==> src/rtl/riscv_pkg.sv <==
// Shared RV64 constants, opcode encodings and the fetch-stage state type.
package riscv_pkg;

   localparam int unsigned XLEN = 64;
   localparam int unsigned ILEN = 32;
   localparam logic [XLEN-1:0] PC_INC = 64'd4;

   localparam logic [6:0] OpcLd  = 7'b0000011;
   localparam logic [6:0] OpcSd  = 7'b0100011;
   localparam logic [6:0] OpcBeq = 7'b1100011;

   typedef enum logic [1:0] {
      StIdle,
      StFetch,
      StHold,
      StHalt
   } fetch_state_e;

endpackage

==> src/rtl/pc_next_gen.sv <==
// Combinational next-PC: sequential step or beq target (offset given in halfwords).
module pc_next_gen
   import riscv_pkg::*;
(
   input  logic [XLEN-1:0] pc_i,
   input  logic            branch_taken_i,
   input  logic [XLEN-1:0] branch_imm_i,
   output logic [XLEN-1:0] pc_next_o
);

   logic [XLEN-1:0] offset;

   // Wraps modulo 2^64; misaligned targets are passed through untouched.
   assign offset    = branch_taken_i ? (branch_imm_i << 1) : PC_INC;
   assign pc_next_o = pc_i + offset;

endmodule

==> src/rtl/instruction_fetch.sv <==
// Single-outstanding instruction fetch stage with a one-entry output register.
// Optional HALT_ON_ZERO_EN: an all-zero fetched word parks the stage in HALT until reset.
module instruction_fetch
   import riscv_pkg::*;
#(
   parameter logic [XLEN-1:0] RESET_PC = 64'h0
) (
   input  logic            clk,
   input  logic            rst_n,
   output logic            imem_req,
   output logic [XLEN-1:0] imem_addr,
   input  logic            imem_ready,
   input  logic [ILEN-1:0] imem_rdata,
   output logic [ILEN-1:0] inst,
   output logic            inst_valid,
   input  logic            inst_accept,
   input  logic            branch_taken,
   input  logic [XLEN-1:0] branch_imm,
   output logic [XLEN-1:0] pc,
   output logic            halted
);

   fetch_state_e    state_q, state_d;
   logic [XLEN-1:0] pc_q, pc_d, pc_next;
   logic [ILEN-1:0] inst_q, inst_d;
   logic            inst_valid_q, inst_valid_d;
   logic            consume;

   pc_next_gen u_pc_next_gen (
      .pc_i           (pc_q),
      .branch_taken_i (branch_taken),
      .branch_imm_i   (branch_imm),
      .pc_next_o      (pc_next)
   );

   assign consume = inst_accept && inst_valid_q;

`ifdef HALT_ON_ZERO_EN
   logic halted_q, halted_d;
`endif

   always_comb begin
      state_d      = state_q;
      pc_d         = pc_q;
      inst_d       = inst_q;
      inst_valid_d = inst_valid_q;
      imem_req     = 1'b0;
`ifdef HALT_ON_ZERO_EN
      halted_d     = halted_q;
`endif
      unique case (state_q)
         StIdle: state_d = StFetch;
         StFetch: begin
            imem_req = 1'b1;
            if (imem_ready) begin
               inst_d = imem_rdata;
`ifdef HALT_ON_ZERO_EN
               if (imem_rdata == '0) begin
                  state_d  = StHalt;
                  halted_d = 1'b1;
               end else
`endif
               begin
                  inst_valid_d = 1'b1;
                  state_d      = StHold;
               end
            end
         end
         StHold: begin
            if (consume) begin
               inst_valid_d = 1'b0;
               pc_d         = pc_next;
               state_d      = StFetch;
            end
         end
         StHalt: state_d = StHalt;
         default: state_d = StIdle;
      endcase
   end

   always_ff @(posedge clk) begin
      if (!rst_n) begin
         state_q      <= StIdle;
         pc_q         <= RESET_PC;
         inst_q       <= '0;
         inst_valid_q <= 1'b0;
`ifdef HALT_ON_ZERO_EN
         halted_q     <= 1'b0;
`endif
      end else begin
         state_q      <= state_d;
         pc_q         <= pc_d;
         inst_q       <= inst_d;
         inst_valid_q <= inst_valid_d;
`ifdef HALT_ON_ZERO_EN
         halted_q     <= halted_d;
`endif
      end
   end

   assign imem_addr  = pc_q;
   assign pc         = pc_q;
   assign inst       = inst_q;
   assign inst_valid = inst_valid_q;
`ifdef HALT_ON_ZERO_EN
   assign halted     = halted_q;
`else
   assign halted     = 1'b0;
`endif

endmodule
==> config.mk <==
export PLATFORM = asap7
export DESIGN_NAME = instruction_fetch
export DESIGN_NICKNAME = d
export VERILOG_FILES = /design/src/rtl/riscv_pkg.sv /design/src/rtl/pc_next_gen.sv /design/src/rtl/instruction_fetch.sv
export SDC_FILE = /design/constraint.sdc
export NUM_CORES = 1
export LEC_CHECK = 0
export ABC_AREA = 0
export BUFFER_PORTS_ARGS = -buffer_cell BUFx4_ASAP7_75t_R
export CAP_MARGIN = 20
export CORE_UTILIZATION = 30
export CORNER = WC
export DETAILED_ROUTE_END_ITERATION = 8
export GPL_TIMING_DRIVEN = 0
export PLACE_DENSITY = 0.62
export SYNTH_ARGS = -nofsm -noshare
export SYNTH_HDL_FRONTEND = slang
export SYNTH_HIERARCHICAL = 1
export SYNTH_MINIMUM_KEEP_SIZE = 0
export SYNTH_SLANG_ARGS = --single-unit
==> constraint.sdc <==
# times in ps, capacitances in fF
create_clock -name clk -period 2920 [get_ports clk]
set_clock_uncertainty 5 [all_clocks]
set_input_delay 146 -clock clk [delete_from_list [all_inputs] [get_ports clk]]
set_output_delay 146 -clock clk [all_outputs]
set_load 3 [all_outputs]
Word level (Yosys, flattened, before mapping):

Cells that the tools add are included.

* $add $sub $neg: 1
* equal/unequal tests: 5
* multiplexer cells: 8
* reductions and logical operators: 7

Operators with widths (count)
* adder 64 bit: 1
* 2-to-1 mux 64 bit: 1
* one-hot mux 2 bit (4 select lines): 1
* AND reduction 2 bit: 3
* equality test 2 bit, second input constant: 2
* 2-to-1 mux 2 bit: 2
* inequality test 2 bit, second input constant: 2
* 2-to-1 mux 1 bit: 3
* AND reduction 3 bit: 1
* equality test 2 x 1 -> 1 bit, second input constant: 1
* zero test 2 bit: 1
* one-hot mux 1 bit (2 select lines): 1
* nonzero test 2 bit: 1
* logical AND 1 bit: 1

* register bits after elaboration: 99
* logic and storage cells: 25

Longest topological paths before layout:

* depth after elaboration: 3
* gate-level depth with buffers: 21
* gate-level depth less buffers: 15

Modules after synthesis:

The synthesis kept the hierarchy.

By module, submodules not included
* pc_next_gen: instances 1, cells an instance 1176, area an instance 121.670 µm²
* instruction_fetch: instances 1, cells an instance 626, area an instance 75.058 µm²

Worst setup path before layout:

OpenSTA, ideal clock, no wires.

* path kind: input -> register
* from: input branch_taken
* to: register pc_q[57] (netlist: imem_addr[57])
* library setup time: 8.5 ps
* arrival: 1096.4 ps
* data required time: 2906.5 ps
* setup slack: 1810.1 ps
* cell stages on the path: 21
* path buffers: 8
* cells stage by stage: BUFx6f > BUFx3 > BUFx2 > BUFx3 > BUFx2 > BUFx2 > BUFx2 > AND3x1 > FAx1 > INVx1 > OA211x2 > OA33x2 > OA211x2 > OA211x2 > OR3x1 > AO21x1 > AO221x1 > XNOR2x1 > OR5x1 > OA211x2 > BUFx2

* cells in the longest elaborated chain, start to end: 2

RTL lines
* from (decl): RTL line instruction_fetch.sv:17 `input logic branch_taken,`
* 2-to-1 mux 64 bit: RTL line pc_next_gen.sv:14 `assign offset = branch_taken_i ? (branch_imm_i << 1) : PC_INC;`
* adder 64 bit: RTL line pc_next_gen.sv:15 `assign pc_next_o = pc_i + offset;`
* via pc_next[57]: RTL line instruction_fetch.sv:24 `logic [XLEN-1:0] pc_q, pc_d, pc_next;`
* to (signal assigned): RTL line instruction_fetch.sv:92 `pc_q <= pc_d;`
* to (decl): RTL line instruction_fetch.sv:24

The timed path passes the listed nets, and every way through them passes these cells.
A chain may end at the register's enable or synchronous reset.

Worst setup path in the final report:

Ends and elaborated chain as after synthesis.

==> qor.csv <==
metric;value;unit
status;finished clean;
LEAKAGE;3770;nW
antenna-violating nets left;0;
Worst-path clk slew;32;ps
FP Rows;94;
# IOs;264;
Synth top area share;14.7;%
number of global-route vias before repair;15600;
leading cell type in the layout, fill and taps excluded;BUFx2;
fin crit period;1206;ps
NumNets Final;2132;
Worst Setup EP;imem_addr[57];
Die X-Extent;27.6;um
clock network power share;25.6;%
First-pass DRT Iterations;4;
n_diodes;0;
Worst-Skew Late Latency;89;ps
Starting Density;30.3;%
M2 wire length;2.52;mm
Setup TNS;0;ps
Max Cap Viol;0;
Worst R2R Start;imem_addr[1];
CP delay by family, top;buffers and inverters;
P&R area growth vs syn;16.5;%
GPL Wtd Cong;0.613;
die height;27.6;um
Layout fillers;3202;
GRT Overall Usage;9.43;%
Critical Path Start;branch_taken;
fin. max-slew vios;0;
Seq pwr share;36.0;%
relative slew slack;61.8;%
1st-iter DRT viols;643;
Num CTS Buffers;9;
die area;762;sq um
largest net degree at the start of global routing;20;
post-synth cell types;41;
Synth Instances;1802;
most used cell along the critical path;BUFx2;
Internal;0.0594;mW
detail-routed net length per standard cell;2.73;um
setup violators final;0;
final core utilization;35.4;%
syn_nets;1904;
H-tree depth;3;
Post-synth ARST share;0;%
CTS Sinks;99;
Via density;7.86;
CP max FO;10;
reg-to-reg slack, setup;2049;ps
sequential area share after synthesis;14.7;%
worst vdd ir;0.242;mV
Slew @ Worst Pin;122;ps
Yosys top cell by area;DFFHQNx1;
crit end category;flip-flop;
clk buf depth;2;
CP max-delay cell;OA33x2;
most frequent cells in the layout;BUFx2, BUFx4, INVx1, AND2x2, OA211x2;
hold buffers post-CTS;0;
core box area;648;sq um
DRC;0;
synthesized flop and latch total;99;
YS warnings;33;
period utilization;41.3;%
CP required;2996;ps
Logic pwr share;38.4;%
crit path cell chain;BUFx6f -> BUFx3 -> BUFx2 -> BUFx3 -> BUFx2 -> BUFx2 -> BUFx2 -> AND3x1 -> FAx1 -> INVx1 -> OA211x2 -> OA33x2 -> OA211x2 -> OA211x2 -> OR3x1 -> AO21x1 -> AO221x1 -> XNOR2x1 -> OR5x1 -> OA211x2 -> BUFx2;
fraction of layout instances using a drive strength above 1;55.7;%
Startpoint Class;input port;
vias;17800;
critical path buffer and inverter count;9;
final hold violations;0;
TritonCTS clock tree;built;
Net Sw Power;0.0308;mW
Sw Share;32.7;%
Setup CP Type;input port to flip-flop;
dominant synthesized flop cell;DFFHQNx1;
CP arrival;1282;ps
DP HPWL;4.99;mm
FF-to-FF End;imem_addr[57];
synth top area cells;DFFHQNx1, BUFx2, XNOR2x2, OA211x2, AND2x2;
Worst Hold Depth;3;
M4 wire length;609;um
syn avg cell area;0.109;sq um
first-pass GRT wire length;9.01;mm
cell count along the critical path;21;
CP peak stage delay;70;ps
Cell Pwr Density;410;nW/um^2
R2R depth;15;
IO buf count;217;
M3 WL post-DR;2.81;mm
setup bufs post-CTS;0;
Hold/Removal Path Class;input port to flip-flop;
post_cts resized;0;
RSZ-0062 raised after global routing;no;
cell area after synthesis;197;sq um
Max Freq;829;MHz
Root Buffer;BUFx8;
GRT Residual Overflow;0;
final WL;6.20;mm
-- metal layers --
layer / up-vias / track usage [%]
M7: - / 0
M6: 0 / 0
M5: 4 / 2.74
M4: 165 / 2.68
M3: 1184 / 18.0
M2: 9779 / 22.6
M1: 6708 / -
-- power groups by stage --
stage / clock, mW / combinational (mW) / sequential [mW]
2_1_floorplan: 0 / 0.0271 / 0.0351
5_1_grt: 0.0258 / 0.0374 / 0.0339
6_report: 0.0241 / 0.0360 / 0.0339
3_3_place_gp: 0 / 0.0356 / 0.0351
4_1_cts: 0.0248 / 0.0359 / 0.0339
3_5_place_dp: 0 / 0.0358 / 0.0351
-- Yosys cell counts (2+ instances only) --
| master | count |
|---|---|
| OR2x2 | 18 |
| INVx2 | 3 |
| OA33x2 | 21 |
| OR5x1 | 63 |
| AO32x1 | 14 |
| INVx1 | 191 |
| BUFx2 | 289 |
| XOR2x2 | 43 |
| OA211x2 | 148 |
| OR4x1 | 44 |
| XNOR2x2 | 112 |
| AND4x1 | 10 |
| AO221x1 | 22 |
| OA21x2 | 20 |
| NOR2x1 | 13 |
| NAND2x1 | 2 |
| BUFx3 | 17 |
| OR3x1 | 41 |
| AO211x2 | 4 |
| BUFx4f | 2 |
| AND3x1 | 143 |
| AND5x1 | 47 |
| OA31x2 | 2 |
| XNOR2x1 | 11 |
| DFFHQNx1 | 99 |
| BUFx12f | 4 |
| AO22x1 | 10 |
| AND2x2 | 161 |
| MAJx2 | 14 |
| AO21x1 | 142 |
| AO31x2 | 13 |
| OAI21x1 | 46 |
| BUFx6f | 25 |
-- state kept, by name, indices dropped and copies added, names as in the netlist --
name	flops
imem_addr	64
inst_valid	1
inst	32
state_q	2
-- worst register-to-register path, stage by stage, from the launching register on --
cell      delay (ps)
DFFHQNx1          77
INVx1             39
AND3x1            47
FAx1              49
INVx1             34
OA211x2           57
OA33x2            70
OA211x2           56
OA211x2           52
OR3x1             68
AO21x1            63
AO221x1           66
XNOR2x1           37
OR5x1             68
OA211x2           55
BUFx2             30
-- stage by stage --
step | instance area [sq um] | std cells | power, mW | setup WS, ps | hold WS, ps
final | 229 | 2271 | 0.0940 | 1714 | 123
after floorplan | 197 | 1802 | 0.0622 | 1810 | 144
after CTS | 229 | 2271 | 0.0946 | 1735 | 118
after detailed placement | 226 | 2255 | 0.0709 | 1641 | 135
after global routing | 229 | 2271 | 0.0970 | 1707 | 117
after global placement | 226 | 2255 | 0.0707 | 1642 | 135
-- logic make-up after synthesis --
| logic type | count (synthesis) | synth area share, % |
|---|---|---|
| AND/OR/NAND/NOR | 545 | 26.4 |
| buffers and inverters | 532 | 18.4 |
| AO/OA/AOI/OAI | 444 | 25.9 |
| XOR/XNOR | 166 | 13.6 |
| flip-flops | 99 | 14.7 |
| adder cells (fa/ha/maj) | 15 | 1.04 |
| other | 1 | 0.0222 |
-- cell type report --
cell class | count | area [sq um] | area share (%)
inverters | 195 | 8.62 | 3.76
clock buffers | 10 | 1.69 | 0.738
multi-input cells | 1170 | 132 | 57.5
plain buffers | 337 | 27.5 | 12.0
clock inverters | 6 | 1.76 | 0.770
flip-flops and latches | 99 | 28.9 | 12.6
well taps | 236 | 6.88 | 3.00
repair buffers | 217 | 22.1 | 9.66
tie cells | 1 | 0.0437 | 0.0191
-- worst min-delay path by stage --
stage	slack, ps	from	to
4_1_cts	118	imem_ready	state_q[1]
3_5_place_dp	135	inst[31]	inst[31]
6_report	123	imem_ready	state_q[1]
5_1_grt	117	imem_ready	state_q[1]
3_3_place_gp	135	imem_addr[49]	imem_addr[49]
2_1_floorplan	144	imem_addr[49]	imem_addr[49]
Power figures use the tool's default switching activity.
